<file path="src/rtl/u16_dec_ascii_tx.sv">
// Converts a 16-bit unsigned value to decimal ASCII, most significant digit first, on a valid/ready byte stream.
// Define DEC_TX_TERM_EN to append TERM_CHAR as the final byte of each number.
module u16_dec_ascii_tx #(
    parameter int         UUID      = 0,
    parameter             NAME      = "",
    parameter logic [7:0] TERM_CHAR = 8'h0A
) (
    input  logic        clk,
    input  logic        rst,
    input  logic        in_valid,
    output logic        in_ready,
    input  logic [15:0] in_data,
    output logic        out_valid,
    input  logic        out_ready,
    output logic [7:0]  out_data,
    output logic        out_last,
    output logic        busy
);

`ifdef DEC_TX_TERM_EN
    localparam logic LAST_ON_DIGIT = 1'b0;
    typedef enum logic [1:0] {S_IDLE, S_CONV, S_EMIT, S_TERM} state_t;
`else
    localparam logic LAST_ON_DIGIT = 1'b1;
    typedef enum logic [1:0] {S_IDLE, S_CONV, S_EMIT} state_t;
`endif

    if (UUID < 0) begin : g_bad_uuid
        $error("u16_dec_ascii_tx %s: negative UUID %0d (term %h)", NAME, UUID, TERM_CHAR);
    end

    state_t      state;
    logic [15:0] bin_q;
    logic [19:0] bcd_q;
    logic [3:0]  cnt_q;
    logic [2:0]  idx_q;

    logic [15:0] bcd_adj;
    logic [19:0] bcd_step;
    logic [2:0]  msd;

    function automatic logic [7:0] ascii_digit(input logic [19:0] bcd, input logic [2:0] i);
        return {4'h3, bcd[{i, 2'b00} +: 4]};
    endfunction

    // The top digit never needs the +3 correction: it is at most 3 before its final shift,
    // because 65535 < 80000.
    always_comb begin
        bcd_adj = bcd_q[15:0];
        for (int i = 0; i < 4; i++) begin
            if (bcd_q[i*4 +: 4] >= 4'd5)
                bcd_adj[i*4 +: 4] = bcd_q[i*4 +: 4] + 4'd3;
        end
        bcd_step = {bcd_q[18:16], bcd_adj, bin_q[15]};
        msd = 3'd0;
        for (int i = 1; i < 5; i++) begin
            if (bcd_step[i*4 +: 4] != 4'd0)
                msd = 3'(i);
        end
    end

    always_ff @(posedge clk or negedge rst) begin
        if (!rst) begin
            state     <= S_IDLE;
            bin_q     <= '0;
            bcd_q     <= '0;
            cnt_q     <= '0;
            idx_q     <= '0;
            in_ready  <= 1'b1;
            out_valid <= 1'b0;
            out_data  <= 8'h00;
            out_last  <= 1'b0;
            busy      <= 1'b0;
        end else begin
            case (state)
                S_IDLE: begin
                    if (in_valid && in_ready) begin
                        bin_q    <= in_data;
                        bcd_q    <= '0;
                        cnt_q    <= '0;
                        in_ready <= 1'b0;
                        busy     <= 1'b1;
                        state    <= S_CONV;
                    end
                end
                S_CONV: begin
                    bcd_q <= bcd_step;
                    bin_q <= {bin_q[14:0], 1'b0};
                    cnt_q <= cnt_q + 4'd1;
                    if (cnt_q == 4'd15) begin
                        idx_q <= msd;
                        state <= S_EMIT;
                    end
                end
                S_EMIT: begin
                    // First EMIT cycle loads the leading digit; later bytes load on each handshake.
                    if (!out_valid) begin
                        out_valid <= 1'b1;
                        out_data  <= ascii_digit(bcd_q, idx_q);
                        out_last  <= LAST_ON_DIGIT && (idx_q == 3'd0);
                    end else if (out_ready) begin
                        if (idx_q != 3'd0) begin
                            idx_q    <= idx_q - 3'd1;
                            out_data <= ascii_digit(bcd_q, idx_q - 3'd1);
                            out_last <= LAST_ON_DIGIT && (idx_q == 3'd1);
                        end else begin
`ifdef DEC_TX_TERM_EN
                            out_data <= TERM_CHAR;
                            out_last <= 1'b1;
                            state    <= S_TERM;
`else
                            out_valid <= 1'b0;
                            out_data  <= 8'h00;
                            out_last  <= 1'b0;
                            in_ready  <= 1'b1;
                            busy      <= 1'b0;
                            state     <= S_IDLE;
`endif
                        end
                    end
                end
`ifdef DEC_TX_TERM_EN
                S_TERM: begin
                    if (out_ready) begin
                        out_valid <= 1'b0;
                        out_data  <= 8'h00;
                        out_last  <= 1'b0;
                        in_ready  <= 1'b1;
                        busy      <= 1'b0;
                        state     <= S_IDLE;
                    end
                end
`endif
                default: state <= S_IDLE;
            endcase
        end
    end

endmodule
</file>
<file path="config.mk">
export PLATFORM = asap7
export DESIGN_NAME = u16_dec_ascii_tx
export DESIGN_NICKNAME = d
export VERILOG_FILES = /design/src/rtl/u16_dec_ascii_tx.sv
export SDC_FILE = /design/constraint.sdc
export NUM_CORES = 1
export LEC_CHECK = 0
export BUFFER_PORTS_ARGS = -buffer_cell BUFx2_ASAP7_75t_R
export CAP_MARGIN = 0
export CORE_ASPECT_RATIO = 1.75
export CORE_MARGIN = 1.5
export CORE_UTILIZATION = 40
export CORNER = BC
export CTS_BUF_LIST = BUFx8_ASAP7_75t_R
export DETAILED_ROUTE_END_ITERATION = 10
export GPL_ROUTABILITY_DRIVEN = 1
export PLACE_DENSITY_LB_ADDON = 0.12
export SYNTH_ARGS = -nofsm -noshare
export SYNTH_HDL_FRONTEND = slang
export SYNTH_SLANG_ARGS = --single-unit
</file>
<file path="constraint.sdc">
# times in ps, capacitances in fF
create_clock -name clk -period 265 [get_ports clk]
set_input_delay 26.5 -clock clk [delete_from_list [all_inputs] [get_ports clk]]
set_output_delay 26.5 -clock clk [all_outputs]
set_load 2 [all_outputs]
</file>
Yosys cells after proc, flatten, opt, wreduce, memory -nomap -nowiden
Cells that the tools add are included.
Widths: inputs -> output; s select.
Storage, ports and cells
  output and inout port bits: 12
  register bits: 57
  input bits: 20
  word-level logic and storage cells: 93
Operators by class
  order comparisons: 4
  shifts and indexed selects: 2
  eq/ne operators: 11
  muxes and demuxes: 44
  reduce and logical (&&, ||, !) cells: 16
  $add $sub $neg: 6
Operators with widths (count)
  $pmux 20 s2: 1
  $shiftx 20x6->4: 2
  $pmux 16 s2: 1
  $mux 3: 7
  $mux 20: 1
  $mux 4: 5
  $add 4x2->4 const B: 4
  $ge 4x3->1 const B: 4
  $mux 16: 1
  $mux 8: 2
  $reduce_bool 4->1: 4
  $mux 1: 15
  $reduce_and 5->1: 3
  $ne 2x2->1 const B: 6
  $mux 2: 5
  $pmux 4 s2: 1
  $mux 6: 1
  $pmux 2 s3: 1
  $pmux 3 s2: 1
  $reduce_bool 2->1: 3
  $add 4x1->4 const B: 1
  $eq 4x4->1 const B: 1
  $pmux 1 s2: 2
  $reduce_and 2->1: 2
  9 further kinds: 9

Depth between registers and ports, before layout
Gate-level depths: netlist of the first run.
  depth in word-level cells: 9
  depth in mapped cells: 8
  gate-level depth less buffers: 5

Least setup slack after synthesis of the first run
Ideal clock, no wire load.
  kind: reg2reg
  start point: reg cnt_q[0]
  end point: reg idx_q[0]
  stages on the path, launching flop included: 6
  data required time: 259.7 ps
  arrival: 173.2 ps
  path buffers: 0
  clock period less this slack: 178.5 ps
  setup slack: 86.5 ps
  cell sequence: DFFASRHQNx1 -> OR3x1 -> OR4x2 -> AND2x4 -> AO21x1 -> OA22x2
On the way
  cells in the longest elaborated chain, start to end: 3
RTL lines
  start, declared: RTL line 35  | logic [3:0] cnt_q;
  start signal, assigned: RTL line 89  | cnt_q <= cnt_q + 4'd1;
  $eq 4x4->1: RTL line 90  | if (cnt_q == 4'd15) begin
  $ne 2x2->1 (no line)
  $reduce_and 5->1 (no line)
  end signal, assigned: RTL line 91  | idx_q <= msd;
  end signal, assigned: RTL line 103  | idx_q <= idx_q - 3'd1;
  end, declared: RTL line 36  | logic [2:0] idx_q;
No other way between the ends.
A chain may end at the register's enable or synchronous reset.

Worst setup path in the final report of the first run
  start point: reg state[1]
  end point: reg bin_q[11]
On the way
  cells in the longest elaborated chain, start to end: 3
  elaborated cells on any way between the ends: 6
RTL lines
  start, declared: RTL line 32  | state_t state;
  start signal, assigned: RTL line 64  | state <= S_IDLE;
  start signal, assigned: RTL line 83  | state <= S_CONV;
  start signal, assigned: RTL line 92  | state <= S_EMIT;
  $eq 2x1->1 / $logic_not 2->1 (equally long branches): RTL line 75  | case (state)
  $reduce_bool 2->1 (no line) / $ne 2x2->1 (equally long branches)
  $reduce_and 2->1 (no line)
  end signal, assigned: RTL line 78  | bin_q <= in_data;
  end signal, assigned: RTL line 88  | bin_q <= {bin_q[14:0], 1'b0};
  end, declared: RTL line 33  | logic [15:0] bin_q;
Parallel ways exist; a longest one is shown, timed or not.

==> key figures, run 1 <==
Routing
  – DR pass1 iterations: 3
  – Initial drt markers: slightly below 100
  – WL final: 964 µm
  – Via count: between 3000 and 4000
  – Vias/cell: 6.54
  – Residual DRC: 0
  – Antenna Nets Post-Route: 0
  – Wire length per cell: 1.86 µm

Setup path
  – Setup CP Type: flip-flop to flip-flop
  – CP max stage delay: 60 ps
  – Reg2reg start: state[1]
  – Register-to-register setup slack: 56 ps
  – Buf+Inv Stages, Crit Path: 2
  – CP Capture Type: flip-flop
  – Worst R2R End: bin_q[11]
  – Crit path max-delay family: buffers and inverters
  – Worst Path Max Fanout: 23
  – Slowest cell on crit path: DFFASRHQNx1
  – CP Data Required Time: 290 ps
  – R2R cell count: 4
  – Cell mode on critical path: BUFx3
  – Startpoint Class: flip-flop
  – CP Cell Sequence: BUFx3, OAI21x1, BUFx3, AOI21x1
  – Critical Path AT: 234 ps

Layout
  – Layout Cells excl Fill: ~520
  – Multi-input gate area: 23.8 µm²
  – Share of cells above drive strength 1: 27.5%
  – P&R area growth vs syn: 14.7%
  – Fillers: 670
  – Nets: 430
  – ANT cells: 0
  – Register area: between 20 and 25 µm²

Global route
  – First-pass GRT wire length: 1530 µm
  – Total gr overflow: 0
  – Pin count of the biggest net entering global routing: 32
  – Vias in the first global route: ~3100
  – GRT Util Overall: 5.95%

Power
  – P per Cell Area: 34600 nW/µm²
  – Sw frac: between 40% and 50%
  – Pleak: about 26 nW
  – Logic pwr share: roughly 54%
  – Int Pwr: 1.09 mW
  – Peak supply drop: 6.26 mV
  – Clock share of power: 10.8%
  – Flop pwr share: between 30% and 40%
  – Switching power: 0.834 mW

Yosys
  – Count leader, synth: DFFASRHQNx1
  – Avg Cell Area, Syn: 0.142 µm²
  – Post-synthesis sequential area ratio: 42.2%
  – Share of the synthesized area in the top cell type: 42.2%
  – Primary FF master, synth: DFFASRHQNx1
  – Yosys top cell by area: DFFASRHQNx1
  – Async set-reset flop share out of synthesis: 100%
  – Mapped Area: 48.5 µm²
  – Post-synth top cells: DFFASRHQNx1 (54), NAND2x1 (40), INVx1 (28)
  – Ys Warns: 1
  – Distinct cells, synth: 40
  – Ranking of synthesized cells by area: DFFASRHQNx1 (42%), NAND2x1 (7.2%), OA211x2 (5.8%)
  – #FFs+latches synth: 54
  – Mapped Cells: 342

Clock tree
  – PostCTS Resize Cnt: 0
  – Clk pin slew, worst setup/hold paths: roughly 18 ps
  – Total CTS buffers: 5
  – # H-tree levels: 2
  – Post-CTS Repair Setup Buffers: 0
  – Clock sinks: 54
  – Clock latency on the worst-skew pair: 39 ps
  – Max Buffers Root-to-Sink: 2
  – # hold bufs at CTS: 0
  – CTS tree: done
  – CTS Root Cell: BUFx8

Timing
  – Final setup viols: 0
  – Max Clock Skew: 3.55 ps
  – Final Max Tran Viols: 0
  – Max-slew headroom: around three fifths
  – Endpoints failing hold: 0
  – Worst Max-Slew Pin Slew: roughly 130 ps
  – RSZ-0062 raised after global routing: false
  – Setup TNS: 0 ps
  – FMAX: about 4800 MHz
  – Crit share post-route: 78.9%
  – Tmin final: roughly 210 ps
  – Worst Setup Slack, final: between 50 and 60 ps

Placed design
  – Worst slack at placement: between 60 and 70 ps
  – Final HPWL DP: 715 µm
  – I/O Buffers: 29
  – Cells after DPL: 509
  – Global placement routability congestion: 0.553

Floorplan
  – Site row count: 53
  – Die W: 11.3 µm
  – I/O pins: 32
  – Die height: 17.6 µm
  – Core area: 118 µm²
  – Initial Util: 41.0%
  – Die area: between 150 and 200 µm²

Run
  – Max cap viols: 0

Outcome
  – Status: finished, final reports clean

Hold path
  – Worst min path class: input pin to asynchronous set/reset pin
metal layers:
| metal | up-vias | wire [µm] | GRT usage, % |
|---|---|---|---|
| M1 | 1269 | - | - |
| M2 | 1944 | 327 | 11.2 |
| M3 | 142 | 560 | 14.2 |
| M4 | 28 | 47 | 1.38 |
| M5 | 0 | 29 | 1.68 |
| M6 | 0 | 0 | 0 |
| M7 | - | 0 | 0 |
area by class of cell:
| type | instances | share of cell area [%] |
|---|---|---|
| multi-input cells | 222 | 42.7 |
| well taps | 106 | 5.56 |
| inverters | 31 | 2.54 |
| tie cells | 56 | 4.41 |
| flip-flops and latches | 54 | 36.8 |
| clock buffers | 6 | 1.89 |
| clock inverters | 2 | 0.184 |
| repair buffers | 40 | 5.85 |
per-stage QoR:
step                      hold slack, ps  area, µm²  total power, mW  utilization (%)
after floorplan                    0.708       50.8             1.63                -
after global placement              38.6       54.4             1.72             46.0
after detailed placement            38.7       54.4             1.73             46.0
after CTS                           5.56       55.6             1.93             47.0
after global routing                6.43       55.6             2.00             47.0
final                               3.48       55.6             1.92             47.0
worst reg2reg max path: stages, from the launching register on:
cell and delay [ps]:
DFFASRHQNx1 60, BUFx3 25, OAI21x1 49, BUFx3 45
AOI21x1 15
cell usage in the layout, fill, tap and decap left out, drive strengths merged, types with 3 or more instances in the layout:
cell type / n
AND2: 8
AND3: 16
AO21: 22
AO221: 3
AO32: 11
AOI21: 20
BUF: 46
DFFASRHQN: 54
INV: 33
NAND2: 41
NOR2: 9
OA21: 19
OA211: 24
OAI21: 13
OAI22: 12
OR3: 5
TIEHI: 54
XNOR2: 4
state kept, by name, indices dropped and copies added, names as in the netlist, 2 cells and up:
name and cells:
bcd_q 20, cnt_q 4, idx_q 3, bin_q 16, out_data 5, state 2
power by group through the flow:
stage / Combinational (mW) / Sequential, mW / Clock [mW]
finish: 1.04 / 0.677 / 0.207
floorplan: 1.04 / 0.591 / 0
detailed placement: 1.04 / 0.685 / 0
global placement: 1.03 / 0.684 / 0
global route: 1.09 / 0.689 / 0.217
CTS: 1.04 / 0.678 / 0.211
how the worst max path moves through the flow:
stage	from	slack, ps	endpoint	cells after the start
final	state[1]	56	bin_q[11]	4
after global routing	state[1]	52	bin_q[5]	4
after CTS	state[1]	59	bin_q[10]	4
after detailed placement	state[1]	61	bin_q[7]	4
after global placement	state[1]	63	bin_q[11]	4
after floorplan	cnt_q[0]	86	idx_q[0]	5
logic make-up (layout without fill, tap and decap cells):
kind of cell,after synthesis,count (layout),share of synthesized area (%)
AOI/OAI and AO/OA,130,130,30.8
xor gates and xnor gates,6,6,2.05
buffers and inverters,64,79,8.54
DFF,54,54,42.2
other,2,56,0.181
and+or+nand+nor,86,86,16.2
Note: power is estimated with default switching activity, not from simulation.
==> run 2: changes to the inputs <==
- clock period: 265 -> 190 ps (I/O delays scaled with it)
==> run 2 against run 1 <==
Net effect:
- non-clock buffer count up 29
- global-route usage rose by 0.52 points
- clock skew decreased by 0.88 ps
- highest routed layer unchanged
- final cell count rose by 5.4%
- die area is the same
- register-to-register slack worse by 47 ps
==> key figures, run 2 (synthesized netlist as in run 1, its figures left out) <==
Outcome
  – Status: finished, final reports clean

Routing
  – M4 wire length: 44 µm (-6.4%)
  – WL M2: 329 µm (+0.61%)
  – Initial drt markers: 99 (+1.0%)
  – Residual DRC: 0 (unchanged)
  – WL final: 1030 µm (+6.3%)
  – Antenna Nets Post-Route: 0 (unchanged)
  – M3 wire len: 615 µm (+9.8%)
  – Via count: 3503 (+3.5%)
  – Vias/cell: 6.43 (-1.8%)
  – DR pass1 iterations: 4 (+1)
  – Wire length per cell: 1.88 µm (+0.87%)

Layout
  – Biggest regs: bcd_q x20, bin_q x16, out_data x5
  – Max FFs per register: 20 (unchanged)
  – Most frequent cells in the layout: DFFASRHQNx1 (54), TIEHIx1 (54), NAND2x1 (40), BUFx3 (33), BUFx2 (31)
  – Share of cells above drive strength 1: 32.3% (+4.9 points)
  – Multi-input gate area: 23.8 µm² (unchanged)
  – Final Cell Area: 58.1 µm² (+4.4%)
  – Largest Register: bcd_q
  – Fillers: 658 (-1.8%)
  – ANT cells: 0 (unchanged)
  – P&R area growth vs syn: 19.8%
  – Layout Cells excl Fill: 545 (+5.4%)
  – Nets: 459 (+6.7%)
  – Register area: 20.5 µm² (unchanged)

Timing
  – RSZ-0062 raised after global routing: false
  – Endpoints failing hold: 0 (unchanged)
  – Crit share post-route: 95.2% (+16 points)
  – Setup TNS: 0 ps (unchanged)
  – Final setup viols: 0 (unchanged)
  – FMAX: 5530 MHz (+15%)
  – Max-slew headroom: 65.1% (+6.6 points)
  – Worst Max-Slew Pin Slew: 112 ps (-21.1 ps)
  – Tmin final: 181 ps (-28.0 ps)
  – Max Clock Skew: 2.67 ps (-0.880 ps)
  – Worst Setup Slack, final: 9.04 ps (-47.0 ps)
  – Final Max Tran Viols: 0 (unchanged)

Floorplan
  – Die height: 17.6 µm (unchanged)
  – Site row count: 53 (unchanged)
  – I/O pins: 32 (unchanged)
  – Die area: 199 µm² (unchanged)
  – Initial Util: 41.0% (unchanged)
  – Core area: 118 µm² (unchanged)
  – Die W: 11.3 µm (unchanged)

Power
  – Tot Pwr: 2.81 mW (+46%)
  – Peak supply drop: 12.1 mV (+93%)
  – Pleak: 28.5 nW (+9.8%)
  – P per Cell Area: 48400 nW/µm² (+40%)

Setup path
  – Crit path max-delay family: compound AO/OA/AOI/OAI gates
  – R2R cell count: 5 (+1)
  – Slowest cell on crit path: DFFASRHQNx1
  – Critical Path AT: 205 ps (-29 ps)
  – Cell mode on critical path: NAND2x1
  – Startpoint Class: flip-flop
  – CP Data Required Time: 214 ps (-76 ps)
  – CP Capture Type: flip-flop
  – Worst R2R End: out_data[3]
  – Setup CP Type: flip-flop to flip-flop
  – Register-to-register setup slack: 9 ps (-47 ps)
  – CP max stage delay: 54 ps (-6 ps)
  – CP Cell Sequence: INVx2, NAND2x1, AO21x1, NAND2x1, OA31x2
  – Worst Path Max Fanout: 10 (-57%)
  – Buf+Inv Stages, Crit Path: 1 (-1)
  – Reg2reg start: state[1]

Clock tree
  – CTS tree: done
  – Total CTS buffers: 5 (unchanged)
  – Clk pin slew, worst setup/hold paths: 15 ps (-2 ps)
  – Max Buffers Root-to-Sink: 2 (unchanged)
  – Post-CTS Repair Setup Buffers: 0 (unchanged)
  – # hold bufs at CTS: 2 (+2)
  – CTS Root Cell: BUFx8
  – PostCTS Resize Cnt: 0 (unchanged)
  – # H-tree levels: 2 (unchanged)
  – Clock sinks: 54 (unchanged)
  – Clock latency on the worst-skew pair: 39 ps (about the same)

Placed design
  – Cells after DPL: 536 (+5.3%)
  – I/O Buffers: 29 (unchanged)
  – Final HPWL DP: 785 µm (+9.8%)
  – Area after DPL: 56.9 µm² (+4.6%)
  – Global placement routability congestion: 0.568 (+2.7%)
  – Worst slack at placement: 14.3 ps (-47.2 ps)

Global route
  – First-pass GRT wire length: 1640 µm (+7.3%)
  – GRT Util Overall: 6.46% (+0.52 points)
  – Pin count of the biggest net entering global routing: 28 (-13%)
  – Total gr overflow: 0 (unchanged)
  – Vias in the first global route: 3352 (+7.3%)

Hold path
  – WHS Endpoint: bin_q[4]
  – Hold Crit Depth: 4
  – Worst min path class: input pin to flip-flop
  – Hold Startpoint: in_data[4]

Run
  – Max cap viols: 0 (unchanged)
-- run 2: changes by cell type in the layout (fill, tap and decap cells not counted), sizes merged --
cell	previous run	this run
BUF	46	74
-- run 2: power breakdown --
group / switching, mW / internal [mW]
clock network: 0.142 / 0.124
logic: 0.899 / 0.801
registers: 0.165 / 0.677
-- run 2: layout make-up --
type	count	area share, %
clock buffer	5	1.51
clock inverter	2	0.201
inverter	31	2.44
multi-input combinational	222	40.9
sequential	54	35.3
tap	106	5.32
tie	56	4.22
timing repair buffer	69	10.1
-- run 2: stage by stage --
step	util, %	hold WS (ps)
floorplan	-	-6.79
global placement	48.1	38.4
detailed placement	48.1	39.0
CTS	49.1	8.16
global route	49.1	8.36
finish	49.1	9.35
-- run 2: worst max path at each step --
stage,from,to,slack [ps],depth (start not counted)
6_report,state[1],out_data[3],9,5
5_1_grt,state[1],out_data[3],4,5
4_1_cts,state[1],out_data[3],10,5
3_5_place_dp,state[1],out_data[3],14,5
3_3_place_gp,cnt_q[2],idx_q[0],14,5
2_1_floorplan,cnt_q[0],idx_q[0],11,5
-- run 2: metal layers --
| metal | track usage, % | vias up | part of all wire (%) |
|---|---|---|---|
| M3 | 15.8 | 124 | 60 |
| M5 | 2.03 | 0 | 3.4 |
| M6 | 0 | 0 | 0 |
| M1 | - | 1326 | - |
| M4 | 1.20 | 24 | 4.3 |
| M7 | 0 | - | 0 |
| M2 | 11.8 | 2029 | 32 |
-- run 2: worst min-delay path, delay by kind of cell --
kind,cells,cell delay [ps]
AOI/OAI and AO/OA,2,22
buffers and inverters,1,11
and+or+nand+nor,1,7
==> run 3: changes to the inputs <==
- clock period: 190 -> 220 ps (I/O delays scaled with it)
==> run 3 against run 2 <==
Net effect:
- utilization is 1.1 points lower
- first-iteration DRC count is 26% lower
- highest routed layer unchanged
- combinational power decreased by 20%
- die area did not move
- sequential cell count unchanged
- clock skew up 0.48 ps
==> key figures, run 3 (synthesized netlist as in run 1, its figures left out) <==
Global route
  – Pin count of the biggest net entering global routing: 44 (+57%)
  – GRT Util Overall: 6.23% (-0.24 points)
  – Vias in the first global route: 3251 (-3.0%)
  – Total gr overflow: 0 (unchanged)
  – First-pass GRT wire length: 1590 µm (-3.4%)

Power
  – Tot Pwr: 2.36 mW (-16%)
  – Peak supply drop: 7.96 mV (-34%)
  – P per Cell Area: 41600 nW/µm² (-14%)
  – Pleak: 27.1 nW (-5.0%)

Clock tree
  – Clk pin slew, worst setup/hold paths: 15 ps (about the same)
  – CTS Root Cell: BUFx8
  – PostCTS Resize Cnt: 0 (unchanged)
  – # H-tree levels: 2 (unchanged)
  – Total CTS buffers: 5 (unchanged)
  – Clock sinks: 54 (unchanged)
  – CTS tree: done
  – Max Buffers Root-to-Sink: 2 (unchanged)
  – Clock latency on the worst-skew pair: 39 ps (about the same)

Setup path
  – Worst Path Max Fanout: 6 (-4)
  – Critical Path End: idx_q[0]
  – CP Capture Type: flip-flop
  – Worst R2R End: idx_q[0]
  – Critical Path AT: 222 ps (+17 ps)
  – CP Launch Point: cnt_q[0]
  – CP Data Required Time: 254 ps (+40 ps)
  – Setup CP Type: flip-flop to flip-flop
  – R2R cell count: 5 (unchanged)
  – Register-to-register setup slack: 32 ps (+23 ps)
  – Startpoint Class: flip-flop
  – Reg2reg start: cnt_q[0]

Run
  – Max cap viols: 0 (unchanged)

Timing
  – Endpoints failing hold: 0 (unchanged)
  – Setup TNS: 0 ps (unchanged)
  – Final Max Tran Viols: 0 (unchanged)
  – Max Clock Skew: 3.15 ps (+0.478 ps)
  – Worst Max-Slew Pin Slew: 105 ps (-7.18 ps)
  – Crit share post-route: 85.4% (-9.9 points)
  – Tmin final: 188 ps (+6.90 ps)
  – RSZ-0062 raised after global routing: false
  – FMAX: 5320 MHz (-3.7%)
  – Max-slew headroom: 67.3% (+2.2 points)
  – Final setup viols: 0 (unchanged)
  – Worst Setup Slack, final: 32.1 ps (+23.1 ps)

Hold path
  – Worst min path class: input pin to flip-flop
  – Hold Startpoint: in_valid

Floorplan
  – I/O pins: 32 (unchanged)
  – Die W: 11.3 µm (unchanged)
  – Core area: 118 µm² (unchanged)
  – Die height: 17.6 µm (unchanged)
  – Die area: 199 µm² (unchanged)
  – Initial Util: 41.0% (unchanged)
  – Site row count: 53 (unchanged)

Layout
  – ANT cells: 0 (unchanged)
  – Largest Register: bcd_q
  – Most frequent cells in the layout: DFFASRHQNx1 (54), TIEHIx1 (54), NAND2x1 (40), BUFx2 (30), INVx1 (29)
  – Fillers: 668 (+1.5%)
  – Biggest regs: bcd_q x20, bin_q x16, out_data x5
  – Max FFs per register: 20 (unchanged)
  – Share of cells above drive strength 1: 30.0% (-2.3 points)
  – P&R area growth vs syn: 17.0%
  – Nets: 445 (-3.1%)

Placed design
  – Global placement routability congestion: 0.552 (-2.7%)
  – Worst slack at placement: 36.0 ps (+21.7 ps)
  – Final HPWL DP: 746 µm (-5.0%)
  – I/O Buffers: 29 (unchanged)

Routing
  – Residual DRC: 0 (unchanged)
  – Initial drt markers: 73 (-26%)
  – Wire length per cell: 1.84 µm (-2.1%)
  – Antenna Nets Post-Route: 0 (unchanged)
  – DR pass1 iterations: 3 (-1)
  – Vias/cell: 6.32 (-1.7%)
  – Via count: 3360 (-4.1%)
  – WL final: 980 µm (-4.4%)

Outcome
  – Status: finished, final reports clean
-- run 3: cell types whose count changed in the layout (fill, tap and decap cells not counted), sizes merged --
cell | previous run | this run
BUF | 74 | 60
INV | 33 | 34
-- run 3: per-layer routing --
layer	track usage (%)	part of all wire, %	routed length [µm]
M3	15.2	60	584
M6	0	0	0
M5	1.58	2.4	24
M2	11.5	33	328
M7	0	0	0
M4	1.42	4.4	43
-- run 3: report_power, final --
| part | internal (mW) | switching [mW] |
|---|---|---|
| Sequential | 0.585 | 0.174 |
| Combinational | 0.636 | 0.727 |
| Clock | 0.110 | 0.126 |
| Total | 1.33 | 1.03 |
-- run 3: cell type report --
class	count	area, µm²	share of cell area [%]
Multi-Input combinational cell	222	23.8	41.9
Sequential cell	54	20.5	36.1
Timing Repair Buffer	55	4.43	7.82
Tap cell	106	3.09	5.45
Tie cell	56	2.45	4.32
Inverter	31	1.41	2.49
Clock buffer	5	0.875	1.54
Clock inverter	3	0.204	0.360
-- run 3: worst min path at each step --
| stage | end | slack (ps) | cells past startpoint |
|---|---|---|---|
| floorplan | in_ready | -4 | 0 |
| global placement | bin_q[8] | 38 | 1 |
| detailed placement | bin_q[12] | 39 | 1 |
| CTS | in_ready | 2 | 3 |
| global route | in_ready | 3 | 3 |
| finish | in_ready | 3 | 3 |
-- run 3: what timing repair did --
action / CTS / global route
hold endpoints to repair: 8 / 0
setup buffers: 0 / 0
hold buffers: 1 / 0
-- run 3: per-stage QoR --
stage / std cells / area (µm²) / utilization [%] / hold WS [ps]
after floorplan: 396 / 50.8 / - / -3.79
after global placement: 523 / 55.5 / 47.0 / 38.4
after detailed placement: 523 / 55.5 / 47.0 / 38.9
after CTS: 532 / 56.7 / 48.0 / 2.24
after global routing: 532 / 56.7 / 48.0 / 2.96
final: 532 / 56.7 / 48.0 / 3.01
-- run 3: worst max-delay path, stage by stage, from the launching register on --
cell and delay (ps):
DFFASRHQNx1 57, OR3x1 33, OR4x2 40, AND2x4 19
AO21x1 15, OA22x2 18
